### src/rtl/ysyx_24090012_sram_arbiter.sv
// ysyx_24090012_sram_arbiter: round-robin arbiter sharing one SRAM valid/ready port
// between IFU and LSU, with a per-transaction watchdog.
module ysyx_24090012_sram_arbiter #(
    parameter int TIMEOUT = 255
) (
    input  logic        clk,
    input  logic        rst,
    input  logic        i_ifu_valid,
    input  logic [31:0] i_ifu_addr,
    output logic        o_ifu_ready,
    output logic [31:0] o_ifu_rdata,
    input  logic        i_lsu_valid,
    input  logic [31:0] i_lsu_addr,
    input  logic [31:0] i_lsu_wdata,
    input  logic [3:0]  i_lsu_wmask,
    input  logic        i_lsu_wen,
    output logic        o_lsu_ready,
    output logic [31:0] o_lsu_rdata,
    output logic        o_sram_valid,
    output logic [31:0] o_sram_addr,
    output logic [31:0] o_sram_wdata,
    output logic [3:0]  o_sram_wmask,
    output logic        o_sram_wen,
    input  logic        i_sram_ready,
    input  logic [31:0] i_sram_rdata,
    output logic        o_busy,
    output logic        o_timeout
);
    localparam int W = (TIMEOUT > 0) ? $clog2(TIMEOUT + 1) : 1;
    localparam logic [W-1:0] LAST = W'((TIMEOUT > 0) ? TIMEOUT - 1 : 0);
    typedef enum logic [1:0] {IDLE, GNT_IFU, GNT_LSU} state_t;
    state_t         r_state;
    logic           r_last;
    logic [W-1:0]   r_cnt;
    logic           w_ifu, w_lsu, w_expire, w_fin, w_done;
    always_comb begin
        w_ifu        = r_state == GNT_IFU;
        w_lsu        = r_state == GNT_LSU;
        w_expire     = (TIMEOUT > 0) && (r_cnt == LAST) && !i_sram_ready;
        w_fin        = (w_ifu || w_lsu) && (i_sram_ready || w_expire);
        // a reset landing mid-grant must swallow the response strobe
        w_done       = w_fin && !rst;
        o_busy       = w_ifu || w_lsu;
        o_sram_valid = w_ifu || w_lsu;
        o_sram_addr  = w_ifu ? i_ifu_addr : (w_lsu ? i_lsu_addr : '0);
        o_sram_wdata = w_lsu ? i_lsu_wdata : '0;
        o_sram_wmask = w_lsu ? i_lsu_wmask : '0;
        o_sram_wen   = w_lsu && i_lsu_wen;
        o_ifu_ready  = w_ifu && w_done;
        o_lsu_ready  = w_lsu && w_done;
        o_ifu_rdata  = (o_ifu_ready && i_sram_ready) ? i_sram_rdata : '0;
        o_lsu_rdata  = (o_lsu_ready && i_sram_ready) ? i_sram_rdata : '0;
        o_timeout    = w_done && w_expire;
    end
    always_ff @(posedge clk) begin
        if (rst) begin
            r_state <= IDLE;
            r_last  <= 1'b1;
            r_cnt   <= '0;
        end else if (r_state == IDLE) begin
            if (i_ifu_valid && (!i_lsu_valid || r_last)) begin
                r_state <= GNT_IFU;
                r_last  <= 1'b0;
                r_cnt   <= '0;
            end else if (i_lsu_valid) begin
                r_state <= GNT_LSU;
                r_last  <= 1'b1;
                r_cnt   <= '0;
            end
        end else if (w_fin) begin
            r_state <= IDLE;
        end else begin
            r_cnt <= r_cnt + W'(1);
        end
    end
endmodule

### config.mk
export PLATFORM = ihp-sg13g2
export DESIGN_NAME = ysyx_24090012_sram_arbiter
export DESIGN_NICKNAME = d
export VERILOG_FILES = /design/src/rtl/ysyx_24090012_sram_arbiter.sv
export SDC_FILE = /design/constraint.sdc
export NUM_CORES = 1
export LEC_CHECK = 0
export BUFFER_PORTS_ARGS = -buffer_cell sg13g2_buf_2
export CAP_MARGIN = 20
export CELL_PAD_IN_SITES_DETAIL_PLACEMENT = 0
export CELL_PAD_IN_SITES_GLOBAL_PLACEMENT = 1
export CORE_MARGIN = 20
export CORE_UTILIZATION = 17
export CTS_CLUSTER_DIAMETER = 200
export CTS_CLUSTER_SIZE = 7
export DETAILED_ROUTE_END_ITERATION = 7
export PLACE_DENSITY_LB_ADDON = 0.1
export SLEW_MARGIN = 15
export SYNTH_ARGS = -nofsm -noshare
export SYNTH_HDL_FRONTEND = slang
export SYNTH_SLANG_ARGS = --single-unit
### constraint.sdc
create_clock -name clk -period 1.2 [get_ports clk]
set_clock_uncertainty 0.1 [all_clocks]
set_input_delay 0.06 -clock clk [delete_from_list [all_inputs] [get_ports clk]]
set_output_delay 0.06 -clock clk [all_outputs]
set_load 0.05 [all_outputs]
-- Word level (Yosys, flattened, before mapping)
Cells that the tools add are included.
- register bits after elaboration: 11
- add/subtract/negate cells: 1
- reductions and logical operators: 22
- multiplexer cells: 16
- equality and inequality tests: 5
- operators by type and width (cell ; count):
    $mux W32 ; 5
    $mux W8 ; 4
    $logic_and A1 B1 Y1 ; 10
    $add A8 B1 Y8 const B ; 1
    $eq A8 B8 Y1 const B ; 1
    $mux W2 ; 4
    $reduce_and A2 Y1 ; 3
    $mux W4 ; 1
    $reduce_bool A2 Y1 ; 2
    $logic_not A1 Y1 ; 3
    $logic_or A1 B1 Y1 ; 3
    $ne A3 B2 Y1 const B ; 1
    $eq A2 B1 Y1 const B ; 1
    $eq A2 B2 Y1 const B ; 1
    $logic_not A2 Y1 ; 1
    $mux W1 ; 2
    $ne A2 B1 Y1 const B ; 1

-- Longest topological paths before layout
Gate-level depths: netlist of the first run.
- depth in word-level cells: 8
- depth in mapped cells: 7

-- Least setup slack after synthesis of the first run
Ideal clock, no wire load.
- kind: register to output
- start: register r_state[1]
- end: output o_timeout
- cell stages (with the launch flop): 7
- buffers on the path: 3
- data required time: 1.040 ns
- arrival time: 1.436 ns
- path slack: -0.396 ns
- cell sequence: dfrbpq_1 > buf_1 > nor2b_1 > buf_1 > buf_1 > nor2_1 > nor4_1
- longest elaborated chain between the ends: 5
- elaborated cells on any way between the ends: 6
- classes of those cells: eq/ne (2); reduce/logical (4)
- RTL lines (what ; RTL line ; text):
    start: declaration ; 32 ; state_t r_state;
    start signal: assignment ; 57 ; r_state <= IDLE;
    start signal: assignment ; 62 ; r_state <= GNT_IFU;
    start signal: assignment ; 66 ; r_state <= GNT_LSU;
    $eq A2 B1 Y1 / $eq A2 B2 Y1 (equally long branches) ; 37, 38 ;
    $logic_or A1 B1 Y1 * ; 40 ; w_fin = (w_ifu || w_lsu) && (i_sram_ready || w_expire);
    $logic_and A1 B1 Y1 * ; 40 ;
    $logic_and A1 B1 Y1 * ; 42 ; w_done = w_fin && !rst;
    $logic_and A1 B1 Y1 * ; 53 ; o_timeout = w_done && w_expire;
    end: declaration ; 27 ; output logic o_timeout
Every way passes the cells marked *; elsewhere a longest branch is shown, timed or not.

-- Worst setup path in the final report of the first run
- start: register r_cnt[3]
- end: output o_lsu_ready
- longest elaborated chain between the ends: 6
- RTL lines (what ; RTL line ; text):
    start: declaration ; 34 ; logic [W-1:0] r_cnt;
    start signal: assignment ; 73 ; r_cnt <= r_cnt + W'(1);
    $eq A8 B8 Y1 ; 39 ; w_expire = (TIMEOUT > 0) && (r_cnt == LAST) && !i_sram_ready;
    $logic_and A1 B1 Y1 ; 39 ;
    $logic_or A1 B1 Y1 ; 40 ;
    $logic_and A1 B1 Y1 ; 40 ;
    $logic_and A1 B1 Y1 ; 42 ;
    $logic_and A1 B1 Y1 ; 50 ; o_lsu_ready = w_lsu && w_done;
    end: declaration ; 17 ; output logic o_lsu_ready,
Every way passes these cells.

==> results.txt, run 1 <==
The run finished, with violations left. The checks that failed: negative setup slack. In this run the static leakage power is 629 nW. In this run the number of H-tree levels came out at 1. The synthesized netlist cell count is 273. The post-synthesis compound-gate area fraction is 0.185. The die covers 0.0289 mm2. The max-fanout violation count came out at 0. The clock passes through at most 2 buffers.

The largest individual stage delay along the critical path comes from the cell dfrbpq_1. STA classifies the critical path startpoint as a flip-flop. The number of antenna cells inserted came out at 0. The smallest hold slack is 0.104 ns. Setup slack on the critical path of the routed design comes to -0.0331 ns.

The count of warnings emitted by yosys came out at 1. The startpoint identified for the worst register-to-register timing path is r_cnt[3]$_SDFFE_PP0P_. The XOR/XNOR share of the synthesized area is 0.0101. The tree is rooted in a buf_4. The final-report hold violation count is 0. The TritonCTS clock tree is done.

The worst hold path begins at rst. Using the TritonRoute via totals, the vias-per-cell ratio works out to 4.81. The maximum number of pins on one net before global-route repair is 9.

After synthesis, the netlist uses 23 different library cells. The number of register bits inferred by synthesis came out at 11. Based on the critical path, the design can be clocked at up to 811 MHz. The boundary pin count came out at 276. The number of design-rule violations left by the first detailed-router iteration came out at 160. TritonCTS created 3 clock buffers. The number of antenna-violating nets in the routed design is 0. In the post-synthesis netlist, the cell with the most instances is and2_1. The biggest fanout along the worst timing path is 3. The startpoint-to-endpoint class of the critical path is reg2out. Summed over all nets, wire length on Metal3 after detailed routing comes to 7.39 mm.

The power density over cell area came out at 262 mW/mm2. The insertion delay of the later-clocked pin in the worst-skew pair came out at 0.17 ns. The overall via count from detail_route came out at 2,920. The region available for standard cell placement spans 0.0162 mm2. The data required time of the worst path came out at 1.04 ns. Traced cell by cell, the critical path runs through and4_1 > nand4_1 > buf_1 > nor2b_2 > nor3_2 > buf_8. The maximum vdd ir drop came out at 4420 uV.

The part of the Yosys area used for sequential elements is 0.187. Among all flip-flop cells after synthesis, the most frequent one is dfrbpq_1. The measured slew at the worst slew-check pin came out at 0.152 ns. For this run, the total global-route usage over all layers was measured as 0.0754. The largest total area in the synthesized netlist belongs to and2_1. The wire length on Metal4 came out at 517 um.

Of the post-synthesis cell area, the dominant cell type holds 0.335. The vertical die dimension came out at 170 um. By count the netlist is led by 106 x and2_1, 35 x inv_1, 33 x a22oi_1. The first-pass iteration count of the detailed router is 4. The most critical setup path has its startpoint at r_cnt[3]$_SDFFE_PP0P_. The number of pins with negative max-slew slack in the final report was 0. Setup violations remaining at the end of the flow were counted as 8. The initial core utilization came out at 0.178. The Metal2 layer wirelength in the final routing is 10.4 mm.

The worst setup path is captured at an output port. Counting every sink on the clock net gives 11. The global-route wire length before repair came out at 23.6 mm.

The routed design has 18.3 mm of wire. In this design, the stage delay of the slowest critical-path cell is 0.19 ns. The post-synthesis instance area came out at 0.00288 mm2. The data arrival time of the worst path came out at 1.07 ns. The finished cells cover 0.00760 mm2. The clock edge transition at the registers on the reported setup and hold paths came out at 0.04 ns. After detailed routing, the number of remaining DRC violations is 0. The count of buffering cells on the critical path with inverters included is 2. In this run the horizontal extent of the chip is 170 um. The time the worst path needs with I/O delays and setup is 1.23 ns. The number of global-route vias before repair was 2,771.

Measured against its own limit, the worst slew margin works out to 0.939. The final period utilization is 1.03. The placed wire-length estimate is 15.5 mm. Across the run, the number of max-cap violations was 0.

Setup repair after global routing could not meet its margin everywhere. The total global routing overflow is 0. The proportion of layout cells with a drive suffix above 1 came out at 0.578. The area share of and/or/nand/nor cells after synthesis is 0.480. The cell family contributing the most delay on the critical path is simple AND/OR/NAND/NOR gates.

In this run the tool buffered the top-level ports with 275 buffer cells. The floorplan has 33 rows. The share of the core filled with cells came out at 0.470. The power consumption came out at 1.99 mW. The initial antenna violation count came out at 0.

After detailed routing, the average wire length per cell comes to 30.1 um. The path class of the tightest hold or removal check is in2reg. By area, the combinational part of the netlist is dominated by simple AND/OR/NAND/NOR gates. For this floorplan the total number of well-tap instances is 0. The final weighted congestion of routability-driven global placement is 0.623. The multiplexer fraction of the synthesized cell area is 0.0189.

The number of nets in the layout is 746. By area the synthesized netlist is led by and2_1 33%, dfrbpq_1 19%, a22oi_1 12%. The average cell area after synthesis came out at 10.5 um2. The relative area change from synthesis to final layout is 164%. The area after detailed placement came out at 0.00573 mm2.
[kinds of logic (layout without fill, tap and decap cells)]
family | count (synthesis) | in the layout
multiplexers | 3 | 3
flip-flops | 11 | 11
AO/OA/AOI/OAI | 49 | 49
XOR/XNOR | 2 | 2
buffers and inverters | 55 | 379
other | 1 | 11
AND/OR/NAND/NOR | 152 | 152
[routing by layer]
layer / part of all wire / vias up / global-route usage
Metal4: 0.028 / 0 / 0.00238
Metal1: - / 1544 / -
Metal5: 0 / - / 0
Metal3: 0.40 / 61 / 0.108
Metal2: 0.57 / 1315 / 0.202
[where the power goes]
part | switching (mW) | total, mW | internal, mW
clock | 0.0834 | 0.178 | 0.0945
combinational | 0.691 | 1.29 | 0.600
sequential | 0.00921 | 0.520 | 0.511
[cell type report]
| class | instances | area, um2 |
|---|---|---|
| clock buffer | 3 | 43.5 |
| tie | 11 | 79.8 |
| timing repair buffer | 340 | 4640 |
| clock inverter | 1 | 5.44 |
| fill | 1016 | 8570 |
| sequential | 11 | 543 |
| inverter | 35 | 198 |
| multi-input combinational | 206 | 2090 |
[worst min-delay path, delay by kind of cell]
family | cells | cell delay, ns
compound gates | 1 | 0.04
buf+inv | 2 | 0.24
[state kept, by name, indices dropped and copies added (netlist names)]
signal / count
r_cnt: 8
r_last: 1
r_state: 2
[final timing paths]
kind | end | depth (start not counted) | slack [ns]
max reg2reg | r_cnt[7]$_SDFFE_PP0P_ | 7 | -0.02
max | o_lsu_ready | 6 | -0.03
min | r_state[0]$_SDFFE_PP0P_ | 3 | 0.10
min reg2reg | r_cnt[7]$_SDFFE_PP0P_ | 3 | 0.26
[cell usage in the layout (no fill, tap or decap), types with 3 or more instances in the layout]
cell type  instances
buf_2            197
and2_1            98
buf_8             94
inv_1             34
a22oi_1           33
buf_4             29
buf_1             19
tiehi             11
dfrbpq_1           9
and2_2             8
nor2_1             7
a21o_1             6
nand3_1            5
nand2b_1           4
a21oi_1            4
nor2b_1            4
a21oi_2            4
nor2b_2            3
nor2_2             3
nand2_2            3
nand4_1            3
mux2_1             3
and3_1             3
nand2_1            3
[what timing repair did]
item                                    in CTS  in global routing
gates resized for setup                    123                136
hold buffers                                 2                  0
setup buffers                               10                  8
pin swaps                                    8                 32
endpoints found under the setup margin     119                121
endpoints found under the hold margin        2                  0
[through the flow]
stage	TNS (ns)	worst slack (ns)	instances
finish	-0.146	-0.0331	607
detailed placement	-0.158	-0.0252	584
floorplan	-0.269	-0.0957	283
CTS	-0.238	-0.0540	600
global placement	0	0.0237	582
global route	-1.69	-0.107	607
Power figures use the tool's default switching activity.
==> inputs of run 2 (changes only) <==
- CELL_PAD_IN_SITES_DETAIL_PLACEMENT: 0 -> 2
- CELL_PAD_IN_SITES_GLOBAL_PLACEMENT: 1 -> 2
- CORE_UTILIZATION: 17 -> 15
- clock period: 1.2 -> 1.43 ns (I/O delays scaled with it)
==> run 2 against run 1 <==
Net effect: the run now ends clean; wire length is 9.7% higher; first-iteration DRC count is 33% lower; clock power is 13% lower; design area is 24% lower; critical path depth stayed put; critical path type unchanged.
==> results.txt, run 2 (synthesized netlist as in run 1, its figures left out) <==
The boundary pin count is 276 (unchanged). The largest register by flop count is r_cnt. The initial core utilization was 0.157 (-0.0206). The number of antenna cells inserted is 0 (unchanged). The H-tree depth came out at 1 (unchanged). STA classifies the critical path endpoint as an output port.

The flow ran to the end, and the final reports show no timing, DRC or antenna violations. The biggest fanout along the worst timing path came out at 5 (+2). The number of antenna-violating nets in the routed design came out at 0 (unchanged).

The number of cells on the worst hold path came out at 2 (-1). The placed cell count is 574 (-1.7%). From synthesis to final layout, the design area changed by 101%. For this design, the slowest cell found on the critical path is dfrbpq_2. The placed wire-length estimate is 18.4 mm (+19%). The final-report setup violation count came out at 0 (-8). The largest stage delay on the critical path is 0.21 ns (+0.02 ns). The total of buffers placed on input and output ports is 275 (unchanged).

The count of maximum capacitance violations is 0 (unchanged). The total CTS buffers is 3 (unchanged). The worst register-to-register path ends at r_cnt[0]$_SDFFE_PP0P_. The achievable clock frequency came out at 746 MHz. The final period utilization came out at 0.938. The signal on the critical path passes through and4_1 > nand4_1 > buf_1 > nor2b_1 > nor3_2 > buf_4.

The maximum number of pins on one net before global-route repair is 9 (unchanged). The number of buffers between clock root and the deepest sink came to 2 (unchanged). The number of nets in the layout is 721 (-3.4%). The maximum vdd ir drop was 4300 uV (-2.7%). The leakage power total came out at 794 nW (+26%).

The tap cell count is 0 (unchanged). The die outline area came out at 0.0318 mm2 (+10%). The initial antenna violation count is 0 (unchanged).

The critical path is of the reg2out type. The global-route wire length before repair is 26.5 mm (+13%). The vertical die dimension came out at 178 um (+4.9%). The worst register-to-register path begins at r_cnt[4]$_SDFFE_PP0P_. The top cell types in the final layout, fill and taps aside, are 286 x buf_2, 106 x and2_1, 35 x inv_1.

The final routed wirelength across all metal layers is 20.1 mm (+9.7%). The die outline width came out at 178 um (+4.9%). The max-fanout violation count came out at 0 (unchanged). The total routing usage reported by global routing came out at 0.0773 (+0.00191).

The proportion of layout cells with a drive suffix above 1 is 0.529 (-0.0490). The first-pass iteration count of the detailed router is 4 (unchanged). The total global routing overflow came out at 0 (unchanged).

The number of cells in the finished layout apart from fillers is 582 (-4.1%). The register-to-register setup slack is 0.09 ns (+0.11 ns). The average detailed-routed wire length per instance is 34.5 um (+14%).

The normalized max-slew margin is 0.886 (-0.0532). The time the worst path needs with I/O delays and setup came out at 1.34 ns. The via density per instance was 4.87 (+1.2%). The number of design rule violations left after detail routing came out at 0 (unchanged).

The data required time of the worst path is 1.26 ns (+0.22 ns). The data arrival time of the worst path is 1.17 ns (+0.10 ns). The clock edge transition at the registers on the reported setup and hold paths came out at 0.05 ns (about the same). The path with the worst hold slack has its endpoint at r_state[0]$_SDFFE_PP0P_. The flip-flop count of the largest register, all copies and words added is 8 (unchanged). The critical path launch point type is a flip-flop.

The number of global-route vias before repair is 2,931 (+5.8%). The share of the core filled with cells came out at 0.316 (-0.154). The clock sink total is 11 (unchanged). The overall via count from detail_route is 2,833 (-3.0%). The power density over cell area is 250 mW/mm2 (-4.6%). The TritonCTS clock tree is done.

The insertion delay of the later-clocked pin in the worst-skew pair came out at 0.17 ns (about the same). The largest registers in the layout are r_cnt: 8 flops, r_state: 2 flops, r_last: 1 flops. The worst hold path belongs to the class in2reg.

The final weighted congestion of routability-driven global placement is 0.534 (-14%). The row count came out at 35 (+6.1%). The clock tree root buffer cell is buf_4. The measured slew at the worst slew-check pin is 0.286 ns (+0.133 ns). The floorplan core area was 0.0183 mm2 (+13%). The number of pins with negative max-slew slack in the final report is 0 (unchanged). The startpoint identified for the worst hold timing path is rst. The number of design-rule violations left by the first detailed-router iteration was 107 (-33%).

The library cell used most frequently in the layout, excluding fill and tap cells, is buf_2. The final-report hold violation count is 0 (unchanged). The worst reg2reg path depth came out at 6 (-1).
[run 2: cell count changes in the layout (fill, tap and decap cells not counted), moves of 2 or more]
cell	change
dfrbpq_2	+3
and2_1	+8
dfrbpq_1	-3
buf_1	+4
nand2_1	+3
buf_2	+89
buf_8	-92
buf_16	-2
nand2_2	-3
a21oi_2	-3
a21oi_1	+3
and2_2	-8
buf_4	-24
[run 2: worst max-delay path by stage]
stage                                        from                    end  slack, ns  cells after the start
after CTS                   r_cnt[4]$_SDFFE_PP0P_            o_ifu_ready      0.004                      6
after detailed placement  r_state[0]$_SDFFE_PP0P_         o_sram_addr[4]       0.13                      7
after floorplan           r_state[1]$_SDFFE_PP0P_           o_sram_valid       0.06                      7
after global placement      r_cnt[4]$_SDFFE_PP0P_  r_cnt[4]$_SDFFE_PP0P_       0.16                      5
after global routing        r_cnt[4]$_SDFFE_PP0P_  r_cnt[0]$_SDFFE_PP0P_      -0.01                      6
final                       r_cnt[4]$_SDFFE_PP0P_            o_lsu_ready       0.09                      6
[run 2: cell type report]
type | instances | area, um2
Clock buffer | 3 | 43.5
Clock inverter | 1 | 5.44
Fill cell | 1425 | 12500
Inverter | 35 | 192
Multi-Input combinational cell | 206 | 2040
Sequential cell | 11 | 548
Tie cell | 11 | 79.8
Timing Repair Buffer | 315 | 2870
[run 2: power by group]
| group | internal [mW] | switching [mW] |
|---|---|---|
| Sequential | 0.429 | 0.00969 |
| Combinational | 0.300 | 0.550 |
| Clock | 0.0794 | 0.0737 |
| Total | 0.808 | 0.633 |
[run 2: what timing repair did]
| item | in CTS | in global routing |
|---|---|---|
| resized for setup | 8 | 16 |
| endpoints found under the setup margin | 105 | 92 |
| hold endpoints to repair | 1 | 0 |
| pin swaps | 0 | 2 |
| setup buffers | 0 | 2 |
| gates cloned | 0 | 0 |
| hold buffers | 2 | 0 |
[run 2: critical path, delay by kind of cell, from the launching register on]
kind	cells	cell delay, ns
buffers and inverters	2	0.27
DFF	1	0.21
and+or+nand+nor	4	0.51
[run 2: stage by stage]
stage | TNS, ns | hold WS, ns | cell area (um2) | setup WS (ns) | power, mW
floorplan | 0 | 0.0808 | 2960 | 0.0592 | 0.918
global placement | 0 | 0.172 | 5610 | 0.161 | 1.27
detailed placement | 0 | 0.178 | 5610 | 0.129 | 1.28
CTS | 0 | 0.0152 | 5710 | 0.00407 | 1.45
global route | -0.0247 | 0.0281 | 5780 | -0.0147 | 1.51
finish | 0 | 0.00692 | 5780 | 0.0891 | 1.44
[run 2: per-layer routing]
metal,up-vias,track usage,wire length [um]
Metal1,1494,-,-
Metal2,1327,0.199,10900
Metal3,12,0.119,8970
Metal4,0,0,139
Metal5,-,0,0
==> inputs of run 3 (changes only) <==
- CTS_BUF_LIST: default -> sg13g2_buf_8 sg13g2_buf_16
- REMOVE_ABC_BUFFERS: default -> 1
==> run 3 against run 2 <==
Net effect: first-iteration DRC count grew 5.6%; via count up 0.53%; sequential cell count unchanged; sequential power barely moved; clock power is 59% higher; largest cell class unchanged; largest power group unchanged.
==> results.txt, run 3 (synthesized netlist as in run 1, its figures left out) <==
The flow ran to the end, and the final reports show no timing, DRC or antenna violations. Setup repair after global routing could not meet its margin everywhere. The count of maximum capacitance violations is 0 (unchanged). The combined area of the multi-input logic cells came out at 0.00201 mm2 (-1.2%). The final routed wirelength across all metal layers came to 20.4 mm (+1.7%).

The overall via count from detail_route came to 2,848 (+0.53%). The via density per instance came out at 4.90 (+0.70%). The power density over cell area was 265 mW/mm2 (+6.2%). The flip-flop count of the largest register, all copies and words added is 8 (unchanged). The global-route wire length before repair is 26.8 mm (+0.87%). The smallest hold slack came to 0.0369 ns (+0.0299 ns). The achievable clock frequency is 744 MHz (-0.22%).

The proportion of layout cells with a drive suffix above 1 came out at 0.527 (-0.00253). TritonCTS built the clock tree. The total of buffers placed on input and output ports came to 275 (unchanged). The vertical die dimension is 178 um (unchanged). The tap cell count came out at 0 (unchanged).

The clock tree root buffer cell is buf_8. The data required time of the worst path was 1.26 ns (about the same). STA classifies the critical path endpoint as an output port. The first-pass iteration count of the detailed router is 4 (unchanged). The max-fanout violation count came out at 0 (unchanged). The number of buffers between clock root and the deepest sink came out at 2 (unchanged). The number of global-route vias before repair is 2,974 (+1.5%). The time the worst path needs with I/O delays and setup is 1.34 ns (+0.00298 ns). The final-report hold violation count came to 0 (unchanged).

In the layout the commonest cells are 289 x buf_2, 106 x and2_1, 35 x inv_1. STA classifies the critical path startpoint as a flip-flop. The area after detailed placement was 0.00563 mm2 (+0.29%). The number of antenna-violating nets in the routed design is 0 (unchanged). The final-report setup violation count is 0 (unchanged). The final cell area excluding filler cells is 0.00579 mm2 (+0.19%). The data arrival time of the worst path came out at 1.17 ns (about the same). The die outline width is 178 um (unchanged).

The placed wire-length estimate is 18.8 mm (+2.1%). The number of design-rule violations left by the first detailed-router iteration is 113 (+5.6%). The relative area change from synthesis to final layout is 101%.

The largest registers in the layout are r_cnt: 8 flops, r_state: 2 flops, r_last: 1 flops. The maximum vdd ir drop is 5000 uV (+16%). The row count is 35 (unchanged). The Metal2 layer wirelength in the final routing is 10.5 mm (-4.4%).

The measured slew at the worst slew-check pin came out at 0.326 ns (+0.0403 ns). The total routing usage reported by global routing came out at 0.0788 (+0.00150). The number of nets in the layout came out at 720 (-0.14%).

The die outline area is 0.0318 mm2 (unchanged). The share of the core filled with cells came out at 0.316 (+0.000595). The H-tree depth was 1 (unchanged). The final weighted congestion of routability-driven global placement is 0.530 (-0.66%). The boundary pin count was 276 (unchanged). The number of pins with negative max-slew slack in the final report came out at 0 (unchanged). The clock edge transition at the registers on the reported setup and hold paths is 0.03 ns (-0.02 ns). The number of design rule violations left after detail routing came out at 0 (unchanged).

The library cell used most frequently in the layout, excluding fill and tap cells, is buf_2. The initial core utilization is 0.157 (unchanged). The initial antenna violation count came to 0 (unchanged).

The normalized max-slew margin is 0.870 (-0.0161). The leakage power total is 793 nW (about the same). The total global routing overflow came out at 0 (unchanged). The total length of routed Metal3 wires is 9.64 mm (+7.5%).

The insertion delay of the later-clocked pin in the worst-skew pair is 0.13 ns (-0.04 ns). The maximum number of pins on one net before global-route repair came out at 9 (unchanged). The fill cell total of the finished layout is 1,433 (+0.56%). The biggest fanout along the worst timing path is 8 (+3). The wire length on Metal4 is 286 um (+110%). The number of antenna cells inserted is 0 (unchanged). The worst setup path is of the reg2out kind.

The register with the most flip-flops in the final layout is r_cnt. The clock sink total came out at 11 (unchanged). The post-cts hold buffer count is 0 (-2). The worst min-delay path class is in2reg. The floorplan core area was 0.0183 mm2 (unchanged). The final period utilization is 0.940 (+0.00208). The total CTS buffers was 3 (unchanged). The average detailed-routed wire length per instance came out at 35.1 um (+1.8%). The register-to-register setup slack is 0.16 ns (+0.07 ns). The area taken by flip-flops and latches is 539 um2 (-1.7%).
[run 3: power breakdown]
| part | switching, mW | internal (mW) |
|---|---|---|
| clock | 0.0871 | 0.157 |
| combinational | 0.550 | 0.302 |
| sequential | 0.00914 | 0.429 |
[run 3: cell type report]
type	count	share of cell area
clock buffers	3	0.0122
clock inverters	1	0.000940
inverters	35	0.0332
multi-input cells	206	0.348
flip-flops and latches	11	0.0931
tie cells	11	0.0138
repair buffers	314	0.499
[run 3: critical path: stages, from the launching register on]
cell	delay, ns
dfrbpq_1	0.17
buf_2	0.11
nand2b_1	0.13
nor2_1	0.10
buf_2	0.13
buf_2	0.14
and2_1	0.12
buf_2	0.15
[run 3: final timing paths]
check                               start                    end  cells past startpoint
setup reg to reg    r_cnt[4]$_SDFFE_PP0P_  r_cnt[0]$_SDFFE_PP0P_                      7
hold / removal                        rst    r_last$_SDFFE_PP1P_                      2
hold reg to reg     r_cnt[7]$_SDFFE_PP0P_  r_cnt[7]$_SDFFE_PP0P_                      3
setup / recovery  r_state[1]$_SDFFE_PP0P_         o_ifu_rdata[4]                      7
[run 3: what timing repair did]
action                                  CTS  global route
setup buffers                             0             3
gates resized for setup                   4            14
endpoints found under the setup margin   21            75
pin swaps                                 0             2
gates cloned                              0             0
[run 3: per-layer routing]
| layer | vias up | track usage | share of wire |
|---|---|---|---|
| Metal3 | 20 | 0.131 | 0.47 |
| Metal1 | 1488 | - | - |
| Metal2 | 1340 | 0.191 | 0.51 |
| Metal4 | 0 | 0 | 0.014 |
| Metal5 | - | 0 | 0 |
[run 3: metrics by stage]
| step | instances | setup TNS [ns] | power [mW] | setup WS, ns |
|---|---|---|---|---|
| floorplan | 263 | -51.88 | 0.908 | -1.19 |
| global placement | 574 | 0 | 1.28 | 0.118 |
| detailed placement | 574 | 0 | 1.29 | 0.0982 |
| CTS | 578 | -0.0179 | 1.54 | -0.00667 |
| global route | 581 | -0.126 | 1.60 | -0.0205 |
| finish | 581 | 0 | 1.53 | 0.0861 |
